**src/rtl/traffic_demand_scheduler_if.sv**
```systemverilog
// Sensor, green-status and demand/status signals between the scheduler,
// the raw detectors and the two-road light controller.
interface traffic_demand_scheduler_if;
    logic CAR_A;
    logic CAR_B;
    logic PED_A;
    logic PED_B;
    logic A_GREEN;
    logic B_GREEN;
    logic SA;
    logic SB;
    logic WAIT_A;
    logic WAIT_B;
    logic STARVE_A;
    logic STARVE_B;
    logic FAULT;

    modport master (
        output CAR_A, CAR_B, PED_A, PED_B, A_GREEN, B_GREEN,
        input  SA, SB, WAIT_A, WAIT_B, STARVE_A, STARVE_B, FAULT
    );

    modport slave (
        input  CAR_A, CAR_B, PED_A, PED_B, A_GREEN, B_GREEN,
        output SA, SB, WAIT_A, WAIT_B, STARVE_A, STARVE_B, FAULT
    );
endinterface

```
**src/rtl/traffic_demand_scheduler.sv**
```systemverilog
// Debounces car/ped inputs, latches per-phase demand and drives SA/SB of the
// two-road light controller while tracking its phase from the green status.
module traffic_demand_scheduler #(
    parameter int DEB_CYCLES = 4,
    parameter int WAIT_W     = 8,
    parameter int MAX_WAIT   = 30
) (
    input  logic CLK,
    input  logic RST,
    traffic_demand_scheduler_if.slave bus
);
    localparam int CW = $clog2(DEB_CYCLES);
    localparam logic [CW-1:0] CNT_LAST = CW'(DEB_CYCLES - 1);
    localparam logic [WAIT_W-1:0] WAIT_SAT = '1;
    localparam logic [WAIT_W-1:0] WAIT_LIM = WAIT_W'(MAX_WAIT);

    localparam int I_CAR_A = 0;
    localparam int I_CAR_B = 1;
    localparam int I_PED_A = 2;
    localparam int I_PED_B = 3;

    typedef enum logic [1:0] {
        TRK_A = 2'd0,
        TRK_X = 2'd1,
        TRK_B = 2'd2,
        TRK_F = 2'd3
    } trk_t;

    logic [3:0] raw;
    logic [3:0] samp;
    logic [3:0] deb;
    logic [3:0] deb_q;
    logic [3:0][CW-1:0] cnt;

    trk_t state;
    trk_t state_nxt;
    logic enter_a;
    logic enter_b;
    logic to_fault;

    logic carreq_a;
    logic carreq_b;
    logic pedreq_a;
    logic pedreq_b;
    logic req_a;
    logic req_b;
    logic rise_ped_a;
    logic rise_ped_b;

    logic [WAIT_W-1:0] wait_a;
    logic [WAIT_W-1:0] wait_b;

    assign raw = {bus.PED_B, bus.PED_A, bus.CAR_B, bus.CAR_A};

    // One sampling flop per input, then a run-length debouncer.
    always_ff @(posedge CLK) begin
        if (RST) begin
            samp  <= '0;
            deb   <= '0;
            deb_q <= '0;
            cnt   <= '0;
        end else begin
            samp  <= raw;
            deb_q <= deb;
            for (int i = 0; i < 4; i++) begin
                if (samp[i] == deb[i]) begin
                    cnt[i] <= '0;
                end else if (cnt[i] == CNT_LAST) begin
                    deb[i] <= samp[i];
                    cnt[i] <= '0;
                end else begin
                    cnt[i] <= cnt[i] + 1'b1;
                end
            end
        end
    end

    assign rise_ped_a = deb[I_PED_A] & ~deb_q[I_PED_A];
    assign rise_ped_b = deb[I_PED_B] & ~deb_q[I_PED_B];

    always_ff @(posedge CLK) begin
        if (RST) begin
            state <= TRK_A;
        end else begin
            state <= state_nxt;
        end
    end

    always_comb begin
        state_nxt = state;
        unique case (state)
            TRK_A: begin
                if (!bus.A_GREEN) state_nxt = TRK_X;
            end
            TRK_X: begin
                if (bus.B_GREEN) begin
                    state_nxt = TRK_B;
                end else if (bus.A_GREEN) begin
                    state_nxt = TRK_A;
                end
            end
            TRK_B: begin
                if (!bus.B_GREEN) state_nxt = TRK_X;
            end
            default: state_nxt = TRK_F;
        endcase
        if (bus.A_GREEN && bus.B_GREEN) state_nxt = TRK_F;
    end

    assign enter_a  = (state != TRK_A) && (state_nxt == TRK_A);
    assign enter_b  = (state != TRK_B) && (state_nxt == TRK_B);
    assign to_fault = (state_nxt == TRK_F);

    // Service clear wins over a same-cycle set; a lost button edge stays lost.
    always_ff @(posedge CLK) begin
        if (RST || to_fault) begin
            carreq_a <= 1'b0;
            carreq_b <= 1'b0;
            pedreq_a <= 1'b0;
            pedreq_b <= 1'b0;
        end else begin
            carreq_a <= !enter_a && (carreq_a || deb[I_CAR_A]);
            pedreq_b <= !enter_a && (pedreq_b || rise_ped_b);
            carreq_b <= !enter_b && (carreq_b || deb[I_CAR_B]);
            pedreq_a <= !enter_b && (pedreq_a || rise_ped_a);
        end
    end

    assign req_a = carreq_a | pedreq_b;
    assign req_b = carreq_b | pedreq_a;

    always_ff @(posedge CLK) begin
        if (RST) begin
            wait_a <= '0;
            wait_b <= '0;
        end else begin
            if (!req_a) begin
                wait_a <= '0;
            end else if (wait_a != WAIT_SAT) begin
                wait_a <= wait_a + 1'b1;
            end
            if (!req_b) begin
                wait_b <= '0;
            end else if (wait_b != WAIT_SAT) begin
                wait_b <= wait_b + 1'b1;
            end
        end
    end

    // Starve is gated by the live request so it drops one edge after a clear.
    always_ff @(posedge CLK) begin
        if (RST) begin
            bus.SA       <= 1'b0;
            bus.SB       <= 1'b0;
            bus.WAIT_A   <= 1'b0;
            bus.WAIT_B   <= 1'b0;
            bus.STARVE_A <= 1'b0;
            bus.STARVE_B <= 1'b0;
            bus.FAULT    <= 1'b0;
        end else begin
            bus.SA       <= (state == TRK_B) && req_a;
            bus.SB       <= (state == TRK_A) && req_b;
            bus.WAIT_A   <= pedreq_a;
            bus.WAIT_B   <= pedreq_b;
            bus.STARVE_A <= req_a && (wait_a >= WAIT_LIM);
            bus.STARVE_B <= req_b && (wait_b >= WAIT_LIM);
            bus.FAULT    <= (state == TRK_F);
        end
    end
endmodule

```
**src/flat_wrapper.sv**
```systemverilog
// flat-port wrapper written by rule: the top's interface ports become plain ports
module traffic_demand_scheduler_flat 
#(
    parameter int DEB_CYCLES = 4,
    parameter int WAIT_W     = 8,
    parameter int MAX_WAIT   = 30
)
  (CLK, RST, bus_CAR_A, bus_CAR_B, bus_PED_A, bus_PED_B, bus_A_GREEN, bus_B_GREEN, bus_SA, bus_SB, bus_WAIT_A, bus_WAIT_B, bus_STARVE_A, bus_STARVE_B, bus_FAULT);
  traffic_demand_scheduler_if bus_i ();
  input  logic CLK;
  input  logic RST;
  input wire logic [$bits(bus_i.CAR_A)-1:0] bus_CAR_A;
  input wire logic [$bits(bus_i.CAR_B)-1:0] bus_CAR_B;
  input wire logic [$bits(bus_i.PED_A)-1:0] bus_PED_A;
  input wire logic [$bits(bus_i.PED_B)-1:0] bus_PED_B;
  input wire logic [$bits(bus_i.A_GREEN)-1:0] bus_A_GREEN;
  input wire logic [$bits(bus_i.B_GREEN)-1:0] bus_B_GREEN;
  output wire logic [$bits(bus_i.SA)-1:0] bus_SA;
  output wire logic [$bits(bus_i.SB)-1:0] bus_SB;
  output wire logic [$bits(bus_i.WAIT_A)-1:0] bus_WAIT_A;
  output wire logic [$bits(bus_i.WAIT_B)-1:0] bus_WAIT_B;
  output wire logic [$bits(bus_i.STARVE_A)-1:0] bus_STARVE_A;
  output wire logic [$bits(bus_i.STARVE_B)-1:0] bus_STARVE_B;
  output wire logic [$bits(bus_i.FAULT)-1:0] bus_FAULT;
  assign bus_i.CAR_A = bus_CAR_A;
  assign bus_i.CAR_B = bus_CAR_B;
  assign bus_i.PED_A = bus_PED_A;
  assign bus_i.PED_B = bus_PED_B;
  assign bus_i.A_GREEN = bus_A_GREEN;
  assign bus_i.B_GREEN = bus_B_GREEN;
  assign bus_SA = bus_i.SA;
  assign bus_SB = bus_i.SB;
  assign bus_WAIT_A = bus_i.WAIT_A;
  assign bus_WAIT_B = bus_i.WAIT_B;
  assign bus_STARVE_A = bus_i.STARVE_A;
  assign bus_STARVE_B = bus_i.STARVE_B;
  assign bus_FAULT = bus_i.FAULT;
  traffic_demand_scheduler #(.DEB_CYCLES(DEB_CYCLES), .WAIT_W(WAIT_W), .MAX_WAIT(MAX_WAIT)) u_core (.CLK(CLK), .RST(RST), .bus(bus_i));
endmodule
```
**config.mk**
```make
export PLATFORM = ihp-sg13g2
export DESIGN_NAME = traffic_demand_scheduler_flat
export DESIGN_NICKNAME = d
export VERILOG_FILES = /design/src/rtl/traffic_demand_scheduler_if.sv /design/src/rtl/traffic_demand_scheduler.sv /design/src/flat_wrapper.sv
export SDC_FILE = /design/constraint.sdc
export NUM_CORES = 1
export LEC_CHECK = 0
export BUFFER_PORTS_ARGS = -buffer_cell sg13g2_buf_2
export CELL_PAD_IN_SITES_DETAIL_PLACEMENT = 2
export CELL_PAD_IN_SITES_GLOBAL_PLACEMENT = 2
export CORE_MARGIN = 18
export CORE_UTILIZATION = 37
export DETAILED_ROUTE_END_ITERATION = 8
export PLACE_DENSITY = 0.75
export SETUP_SLACK_MARGIN = 0.4
export SLEW_MARGIN = 20
export SYNTH_ARGS = -nofsm -noshare
export SYNTH_HDL_FRONTEND = slang
export SYNTH_SLANG_ARGS = --single-unit
```
**constraint.sdc**
```tcl
create_clock -name CLK -period 1.1 [get_ports CLK]
set_clock_uncertainty 0.2 [all_clocks]
set_input_delay 0.11 -clock CLK [delete_from_list [all_inputs] [get_ports CLK]]
set_output_delay 0.11 -clock CLK [all_outputs]
set_load 0.005 [all_outputs]
```
-- After elaboration in Yosys (flattened, before gate mapping)
Index checks and enable logic that the tools add are counted.
- register bits after elaboration: 49
- output and inout port bits: 7
- logic and storage cells: 97
- add/sub/neg operators: 6
- magnitude comparators: 2
- equality and inequality tests: 16
- muxes and demuxes: 6
- bitwise operators: 12
- reductions and logical operators: 31
- operators by type and width (kind ; count):
    8-bit by 1-bit adder with 8-bit output, second input constant ; 2
    2-bit equality test, second input constant ; 8
    8-bit by 5-bit >= comparator with 1-bit output, second input constant ; 2
    8-bit inequality test, second input constant ; 2
    3-bit OR reduction ; 4
    1-bit logical AND ; 11
    2-bit 2-to-1 mux ; 5
    2-bit by 1-bit adder with 2-bit output, second input constant ; 4
    1-bit inverter ; 8
    2-bit AND reduction ; 4
    2-bit one-hot mux with 3 select lines ; 1
    1-bit logical OR ; 5
    1-bit equality test ; 4
    2-bit zero test ; 2
    2-bit OR reduction ; 2
    1-bit AND ; 2
    2-bit by 1-bit equality test with 1-bit output, second input constant ; 1
    1-bit zero test ; 2
    2-bit inequality test, second input constant ; 1
    1-bit OR ; 2
    2-bit nonzero test ; 1

-- Longest topological paths before layout
Gate-level depths: netlist of run 1.
- word-level depth: 8
- gate-level depth with buffers: 5
- depth with buffers taken out: 3

-- Worst setup path before layout of run 1
No wires, ideal clock.
- path kind: register to register
- start: reg u_core.wait_b[3]
- end: reg u_core.wait_b[6]
- library setup time: 0.138 ns
- arrival time: 0.679 ns
- data required time: 0.762 ns
- path slack: 0.083 ns
- stages on the path, launching flop included: 5
- buffers on the path: 1
- cell sequence: dfrbpq_1 and4_1 buf_8 nand3_1 a221oi_1
- longest elaborated chain between the ends: 1
- ends and longest elaborated chain (item ; RTL line ; RTL):
    start: declaration ; traffic_demand_scheduler.sv:51 ; logic [WAIT_W-1:0] wait_b;
    start signal: assignment ; traffic_demand_scheduler.sv:145 ; wait_b <= wait_b + 1'b1;
    8-bit by 1-bit adder with 8-bit output / 8-bit inequality test (equally long branches) ; traffic_demand_scheduler.sv:145, traffic_demand_scheduler.sv:144 ;
Parallel ways exist; a longest one is shown, timed or not.
A chain may end at the register's enable or synchronous reset.

-- Worst setup path after layout of run 1
- start: reg u_core.wait_b[0]
- end: reg u_core.wait_b[6]
Same word-level chain as after synthesis.

==> results.toml, run 1 <==
[synthesis]
yosysWarnings = 1
synth_seq_cells = 47
syn_inst = 199
yosys.area.top_type = "dfrbpq_1"
synth_top_cell_area_share_pct = 61.3
yosysSeqAreaShare_pct = 61.3
syn_area_sq_um = 3750
synth_cell_type_count = 22
synth_area_per_cell_sq_um = 18.9
netlist_top_cells_area = "dfrbpq_1 (61%), nor3_1 (5.8%), a21oi_1 (5.1%)"
dominantRegCellSynth = "dfrbpq_1"

[run_status]
status = "finished, violations left"
violations = "negative hold slack"

[setup_path]
crit_arrival_ps = 910
r2r_cells = 3
worstPathRequired_ps = 1000
regToRegEndpoint = "u_core.wait_b[6]$_SDFFE_PP0P_"
crit_buf_inv = 0
crit_path_end_kind = "flop"
cpLargestDelayFamily = "simple AND/OR/NAND/NOR gates"
crit_cells = 3
r2r_setup_slack_ps = 90
path_max_fanout = 5
path_class = "flop to flop"
path_cells = "and4_2 -> nand3_1 -> a221oi_1"
cp_slowest_stage_delay_ps = 230
r2r-start = "u_core.wait_b[0]$_SDFFE_PP0P_"
slowest_stage = "and4_2"
startpoint_type = "flop"

[routing]
routedWlPerCell_microns = 21.7
metal3_length_microns = 2700
wl_microns = 7090
route.detailed.drc = 0
viasPerCell = 5.02
wl_metal4_microns = 0
metal2_length_microns = 4380
drt-pass1-iter-count = 4
vias = 1638
drt_iter0_markers = 77
ant_nets = 0

[pwr]
p_leak_uw = 0.311
ir_drop_mv = 10.2
finalPower_uw = 3220
pwr_density_cell_nw_per_um2 = 615

[clock_network]
insertion_delay_ps = 240
cts.sinks = 47
h-tree-depth = 3
clk_path_buf_depth = 2
root_buffer = "buf_4"
cts_tree = "done"
cts_made_buffers = 9
clk_pin_slew_ps = 50

[place]
portBuffers = 14
post_dp_cell_area_sq_um = 4290
gp_congestion = 0.471
dpl.hpwl_microns = 4150
dp_slack_ps = 7.92

[floorplanning]
die_width_microns = 137
dieArea_sq_um = 18700
num_rows = 26
fp.dieH_microns = 137
tapCellCount = 0
io_pins = 15
core_area_sq_um = 9860
initial_core_util_pct = 38.1

[sta]
tightestPinTransition_ps = 184
drv_slew = 0
rsz0062_at_grt = "yes"
hold_violations = 8
fin_tns_setup_ps = 0
max_freq_ghz = 0.989
setup_slack_ps = 88.9
holdWs_ps = -141
slew_headroom_pct = 92.7
fin_crit_sh_pct = 91.9
setup_violations = 0
min_period_ps = 1010
drv_fanout = 0

[global_routing]
grt-ovfl-total = 0
grt_pass1_wl_microns = 11300
antenna_found_initial = 0
grt_usage_pct = 5.54
grt_pass1_vias = 1833
grt_max_degree = 9

[hold_path]
hp-class = "input pin to flop"
worstHoldEndpoint = "u_core.samp[2]$_SDFF_PP0_"
whs_path_depth = 2
min-delay-start = "RST"

[finish]
layout-drive-gt1-share_pct = 39.3
area_growth_pct = 39.6
fin_area_sq_um = 5240
insertedDiodeCount = 0
fill_cells = 613
nets = 329

[flow_run]
drv_cap = 0
-- report_power, final --
part           switching (uW)  internal (uW)
Clock                     399            365
Combinational            60.3           50.2
Sequential               14.2           2330
-- worst max path at each step --
stage / startpoint / endpoint / slack, ps
2_1_floorplan: u_core.wait_a[0]$_SDFFE_PP0P_ / u_core.wait_a[6]$_SDFFE_PP0P_ / 120
3_3_place_gp: u_core.wait_a[0]$_SDFFE_PP0P_ / u_core.wait_a[3]$_SDFFE_PP0P_ / 50
3_5_place_dp: u_core.wait_b[0]$_SDFFE_PP0P_ / u_core.wait_b[6]$_SDFFE_PP0P_ / 8
4_1_cts: u_core.wait_a[3]$_SDFFE_PP0P_ / u_core.wait_a[6]$_SDFFE_PP0P_ / 100
5_1_grt: u_core.wait_b[0]$_SDFFE_PP0P_ / u_core.wait_b[6]$_SDFFE_PP0P_ / 50
6_report: u_core.wait_b[0]$_SDFFE_PP0P_ / u_core.wait_b[6]$_SDFFE_PP0P_ / 90
-- state kept, by name, summed over array words and instances (netlist names), 2 cells and up --
name,count
u_core.cnt,8
u_core.state,2
u_core.wait_a,8
u_core.samp,4
u_core.wait_b,8
u_core.deb_q,2
u_core.deb,4
-- per-layer routing --
metal	global-route usage, %	share of wire (%)
Metal5	0	0
Metal4	0	0
Metal2	14.9	62
Metal3	8.04	38
-- cell type report --
class	count	area [sq um]	area share (%)
Multi-Input combinational cell	133	1500	28.6
Timing Repair Buffer	73	793	15.1
Clock inverter	1	5.44	0.104
Inverter	10	67.1	1.28
Tie cell	47	341	6.51
Clock buffer	15	174	3.32
Sequential cell	47	2360	45.1
-- worst register-to-register path: cells and delay by family, from the launching register on --
family / cells / stage delay (ps)
AO/OA/AOI/OAI: 1 / 160
AND/OR/NAND/NOR: 2 / 330
flip-flops: 1 / 190
-- cell usage in the layout, fill, tap and decap left out, types with 6 or more instances in the layout --
master    instances
nor2b_1           9
buf_1            31
nand2_2           6
tiehi            47
nand3_1           9
o21ai_1           6
buf_4            12
buf_8             9
dfrbpq_1         14
xnor2_1           8
buf_2            32
nor3_1           10
inv_1            10
nor3_2           14
a21oi_2          10
nand2_1           9
nor2_1           12
a21oi_1          11
dfrbpq_2         33
-- timing repair --
item	in CTS	in global routing
hold buffers	3	1
gates resized for setup	60	22
setup buffers	35	8
gates cloned	0	0
hold endpoints to repair	11	9
endpoints found under the setup margin	46	49
pin swaps	33	14
-- synth_stat cells, drive strengths merged (6+ instances only) --
cell,count
a21oi,21
and4,8
buf,8
dfrbpq,47
inv,10
nand2,15
nand3,9
nor2,15
nor2b,11
nor3,24
o21ai,6
xnor2,8
-- through the flow --
stage	utilization [%]	std cells
floorplan	-	245
global placement	43.5	263
detailed placement	43.5	263
CTS	51.0	317
global route	53.1	326
finish	53.1	326
-- logic make-up after synthesis --
kind of cell	share of synthesized area, %
other cells	0.193
simple gates	23.6
flops	61.3
buf+inv	4.45
compound gates	7.30
xor+xnor	3.09
(Power assumes the default switching activity.)
==> inputs of run 2 (changes only) <==
--- a/config.mk
+++ b/config.mk
@@ -8,6 +8,7 @@
 export BUFFER_PORTS_ARGS = -buffer_cell sg13g2_buf_2
 export CELL_PAD_IN_SITES_DETAIL_PLACEMENT = 2
 export CELL_PAD_IN_SITES_GLOBAL_PLACEMENT = 2
+export CORE_ASPECT_RATIO = 0.7
 export CORE_MARGIN = 18
 export CORE_UTILIZATION = 37
 export DETAILED_ROUTE_END_ITERATION = 8
==> run 2 against run 1 <==
  * The run still ends with negative hold slack unresolved
  * Routed wire length is 8.5% higher
  * Cell count is 0.61% lower
  * Sequential power hardly changed
  * Global-route usage is 0.55 points lower
  * Maximum frequency is 3.7% lower
  * Die area is 0.62% higher
  * Core utilization is 0.31 points lower
  * Register-to-register slack worse by 40 ps
  * Sequential share of layout area is 0.14 points lower
  * Via count is 4.2% higher
  * Power is 0.31% lower
  * Critical path type unchanged
  * Largest power group unchanged
==> results.toml, run 2 (synthesis gave the netlist of run 1 again) <==
[hold_path]
hp-class = "input pin to flop"
whs_path_depth = 3
min-delay-start = "RST"

[finish]
layout-drive-gt1-share_pct = 38.9
final_common_cell = "tiehi"
area_growth_pct = 40.5
finalNonFillerCells = 324
fill_cells = 603
final_cell_mix = "tiehi (47), buf_1 (37), dfrbpq_2 (37), buf_2 (20), buf_4 (13)"
nets = 328
insertedDiodeCount = 0
reg_top3 = "u_core.cnt x8, u_core.wait_a x8, u_core.wait_b x8"

[place]
portBuffers = 14
dpl.hpwl_microns = 4180
gp_congestion = 0.456
placed_cells = 266

[setup_path]
r2r_cells = 3
r2r-start = "u_core.wait_a[1]$_SDFFE_PP0P_"
path_max_fanout = 4
worstSetupStartpoint = "u_core.wait_a[1]$_SDFFE_PP0P_"
path_class = "flop to flop"
crit_arrival_ps = 940
worstPathRequired_ps = 990
crit_path_end_kind = "flop"
startpoint_type = "flop"

[floorplanning]
die_width_microns = 156
core_area_sq_um = 9980
io_pins = 15
dieArea_sq_um = 18800
initial_core_util_pct = 37.6
fp.dieH_microns = 120
num_rows = 22
tapCellCount = 0

[sta]
tightestPinTransition_ps = 158
hold_violations = 10
drv_fanout = 0
fin_tns_setup_ps = 0
fin_crit_sh_pct = 95.5
max_freq_ghz = 0.952
holdWs_ps = -85.9
drv_slew = 0
min_period_ps = 1050
slew_headroom_pct = 93.7
setup_violations = 0
rsz0062_at_grt = "yes"

[pwr]
finalPower_uw = 3210
ir_drop_mv = 10.1
pwr_density_cell_nw_per_um2 = 609
p_leak_uw = 0.320

[routing]
vias = 1707
route.detailed.drc = 0
drt-pass1-iter-count = 4
viasPerCell = 5.27
routedWlPerCell_microns = 23.7
wl_microns = 7690
drt_iter0_markers = 63
ant_nets = 0

[clock_network]
clk_pin_slew_ps = 50
insertion_delay_ps = 240
cts.sinks = 47
cts_tree = "done"
root_buffer = "buf_4"
h-tree-depth = 3
cts_made_buffers = 9
clk_path_buf_depth = 2
ctsHoldBuffers = 4

[flow_run]
drv_cap = 0

[global_routing]
grt_pass1_vias = 1773
grt_usage_pct = 4.99
grt_pass1_wl_microns = 10500
grt-ovfl-total = 0
grt_max_degree = 9
antenna_found_initial = 0

[run_status]
status = "finished, violations left"
violations = "negative hold slack"
-- run 2: cell count changes in the layout (fill, tap and decap cells not counted), sizes merged --
cell / delta
buf: -2
-- run 2: stage by stage --
step / util [%] / worst slack, ps / cell area [sq um]
6_report: 52.8 / 49.9 / 5270
5_1_grt: 52.8 / -5.52 / 5270
4_1_cts: 49.0 / 67.0 / 4890
3_5_place_dp: 43.1 / 51.5 / 4300
3_3_place_gp: 43.1 / 71.0 / 4300
2_1_floorplan: - / 124 / 4200
-- run 2: final timing paths --
check                                                      to  slack (ps)
worst min register to register       u_core.cnt[2]$_SDFF_PP0_          80
worst max register to register  u_core.wait_a[6]$_SDFFE_PP0P_          50
worst max-delay path            u_core.wait_a[6]$_SDFFE_PP0P_          50
worst min-delay path              u_core.bus.FAULT$_SDFF_PP0_         -90
-- run 2: report_power, final --
part	internal, uW	total (uW)	switching, uW
registers	2340	2350	14.1
clock network	355	755	400
logic	48.2	108	59.4
-- run 2: per-layer routing --
metal | vias up | routed length (microns) | share of wire (%) | track usage (%)
Metal5 | - | 0 | 0 | 0
Metal2 | 771 | 4600 | 60 | 13.1
Metal3 | 6 | 3050 | 40 | 7.55
Metal1 | 930 | - | - | -
Metal4 | 0 | 40 | 0.52 | 0
-- run 2: area by class of cell --
class                   count  area [sq um]  share of cell area [%]
tie cells                  47           341                    6.47
multi-input cells         133          1500                    28.4
repair buffers             72           820                    15.6
flip-flops and latches     47          2370                    44.9
clock buffers              14           167                    3.17
inverters                  10          72.6                    1.38
clock inverters             1          5.44                   0.103
-- run 2: worst max-delay path, stage by stage, from the launching register on --
cell      delay, ps
dfrbpq_2        200
and4_2          220
nand3_1          90
a221oi_1        190
-- run 2: repair_timing --
action / CTS / global route
endpoints found under the setup margin: 45 / 48
pin swaps: 27 / 25
gates resized for setup: 50 / 40
endpoints found under the hold margin: 13 / 10
setup buffers: 21 / 18
==> inputs of run 3 (changes only) <==
--- a/config.mk
+++ b/config.mk
@@ -5,13 +5,14 @@
 export SDC_FILE = /design/constraint.sdc
 export NUM_CORES = 1
 export LEC_CHECK = 0
-export BUFFER_PORTS_ARGS = -buffer_cell sg13g2_buf_2
 export CELL_PAD_IN_SITES_DETAIL_PLACEMENT = 2
 export CELL_PAD_IN_SITES_GLOBAL_PLACEMENT = 2
 export CORE_ASPECT_RATIO = 0.7
 export CORE_MARGIN = 18
-export CORE_UTILIZATION = 37
+export CORE_UTILIZATION = 38
 export DETAILED_ROUTE_END_ITERATION = 8
+export DONT_BUFFER_PORTS = 1
+export HOLD_SLACK_MARGIN = 0.05
 export PLACE_DENSITY = 0.75
 export SETUP_SLACK_MARGIN = 0.4
 export SLEW_MARGIN = 20
==> run 3 against run 2 <==
  * The run still ends with negative hold slack unresolved
  * Routed wire length decreased by 1.5%
  * First-iteration DRC count increased by 4.8%
  * Power down 0.81%
  * Cell area is 3.7% lower
  * Largest power group unchanged
==> results.toml, run 3 (synthesis gave the netlist of run 1 again) <==
[clock_network]
ctsHoldBuffers = 4
h-tree-depth = 3
cts_made_buffers = 9
root_buffer = "buf_4"
clk_path_buf_depth = 2
cts_tree = "done"
insertion_delay_ps = 240
clk_pin_slew_ps = 50
cts.sinks = 47

[routing]
route.detailed.drc = 0
drt_iter0_markers = 66
viasPerCell = 5.32
vias = 1653
wl_microns = 7580
routedWlPerCell_microns = 24.4
ant_nets = 0
drt-pass1-iter-count = 4

[floorplanning]
fp.dieH_microns = 119
dieArea_sq_um = 18400
die_width_microns = 155
num_rows = 21
core_area_sq_um = 9370
tapCellCount = 0
io_pins = 15
initial_core_util_pct = 40.1

[pwr]
clkPwrFrac_pct = 23.8
p_int_uw = 2740
seqPwrFrac_pct = 73.7
ir_drop_mv = 7.33
switching_share_pct = 14.2
pwr_density_cell_nw_per_um2 = 628
finalPower_uw = 3190
p_leak_uw = 0.289
power_switching_uw = 452
pwr-share-comb_pct = 2.4

[place]
dp_slack_ps = 19.8
gp_congestion = 0.469
post_dp_cell_area_sq_um = 4120
dpl.hpwl_microns = 4130
portBuffers = 0

[flow_run]
drv_cap = 0

[finish]
final_common_cell = "tiehi"
reg_top3 = "u_core.cnt x8, u_core.wait_a x8, u_core.wait_b x8"
layout-drive-gt1-share_pct = 36.0
insertedDiodeCount = 0
fin_area_sq_um = 5080
area_growth_pct = 35.3
nets = 314
final_cell_mix = "tiehi (47), buf_1 (36), dfrbpq_2 (35), nor3_2 (14), buf_2 (14)"

[sta]
hold_violations = 43
setup_violations = 0
slew_headroom_pct = 93.3
min_period_ps = 1050
max_freq_ghz = 0.954
setup_slack_ps = 52.3
holdWs_ps = -280
fin_crit_sh_pct = 95.2
fin_tns_setup_ps = 0
drv_fanout = 0
tightestPinTransition_ps = 168
rsz0062_at_grt = "yes"
drv_slew = 0

[setup_path]
path_cells = "and4_2 -> buf_2 -> and4_1 -> nor3_1"
cp_slowest_stage_delay_ps = 240
path_max_fanout = 5
worstPathRequired_ps = 1020
crit_path_end_kind = "flop"
startpoint_type = "flop"
crit_buf_inv = 1
crit_arrival_ps = 970
cpLargestDelayFamily = "simple AND/OR/NAND/NOR gates"
path_class = "flop to flop"
slowest_stage = "and4_2"

[run_status]
violations = "negative hold slack"
status = "finished, violations left"

[global_routing]
antenna_found_initial = 0
grt_pass1_vias = 1811
grt_usage_pct = 5.55
grt-ovfl-total = 0
grt_pass1_wl_microns = 11300
grt_max_degree = 25

[hold_path]
hp-class = "input pin to flop"
run 3: worst paths after layout:
check / depth (start not counted) / endpoint / slack [ps] / from
min reg2reg: 1 / u_core.cnt[0]$_SDFF_PP0_ / 90 / u_core.cnt[0]$_SDFF_PP0_
max reg2reg: 4 / u_core.wait_b[5]$_SDFFE_PP0P_ / 50 / u_core.wait_b[2]$_SDFFE_PP0P_
max: 4 / u_core.wait_b[5]$_SDFFE_PP0P_ / 50 / u_core.wait_b[2]$_SDFFE_PP0P_
min: 1 / u_core.deb_q[2]$_SDFF_PP0_ / -280 / RST
run 3: worst reg2reg max path, stage by stage (launching register included):
cell and delay (ps):
dfrbpq_2 210, and4_2 240, buf_2 100, and4_1 130
nor3_1 40
run 3: what timing repair did:
action                                 4_1_cts  5_1_grt
gates cloned                                 0        0
setup endpoints to repair                   46       50
endpoints found under the hold margin       47       43
gates resized for setup                     46       40
setup buffers                               27       17
pin swaps                                   19       24
run 3: area by class of cell:
type                    instances  area (sq um)
fillers                       562          4290
tie cells                      47           341
repair buffers                 58           628
inverters                      10          68.9
clock inverters                 1          5.44
flip-flops and latches         47          2370
multi-input cells             133          1500
clock buffers                  15           174
run 3: metal layers:
metal | wire length (microns) | track usage [%]
Metal2 | 4290 | 13.9
Metal3 | 3180 | 8.95
Metal4 | 100 | 0
Metal5 | 0 | 0
run 3: through the flow:
| step | utilization (%) | std cells |
|---|---|---|
| after CTS | 50.9 | 294 |
| after floorplan | - | 245 |
| after global placement | 44.0 | 247 |
| after global routing | 54.2 | 311 |
| after detailed placement | 44.0 | 247 |
| final | 54.2 | 311 |
run 3: power by group through the flow:
stage               registers, uW  logic [uW]  clock network, uW
CTS                          2350        65.7                794
global placement             2380        49.6                  0
floorplan                    2370        59.7                  0
finish                       2350        77.5                760
detailed placement           2380        50.3                  0
global route                 2350        88.0                879
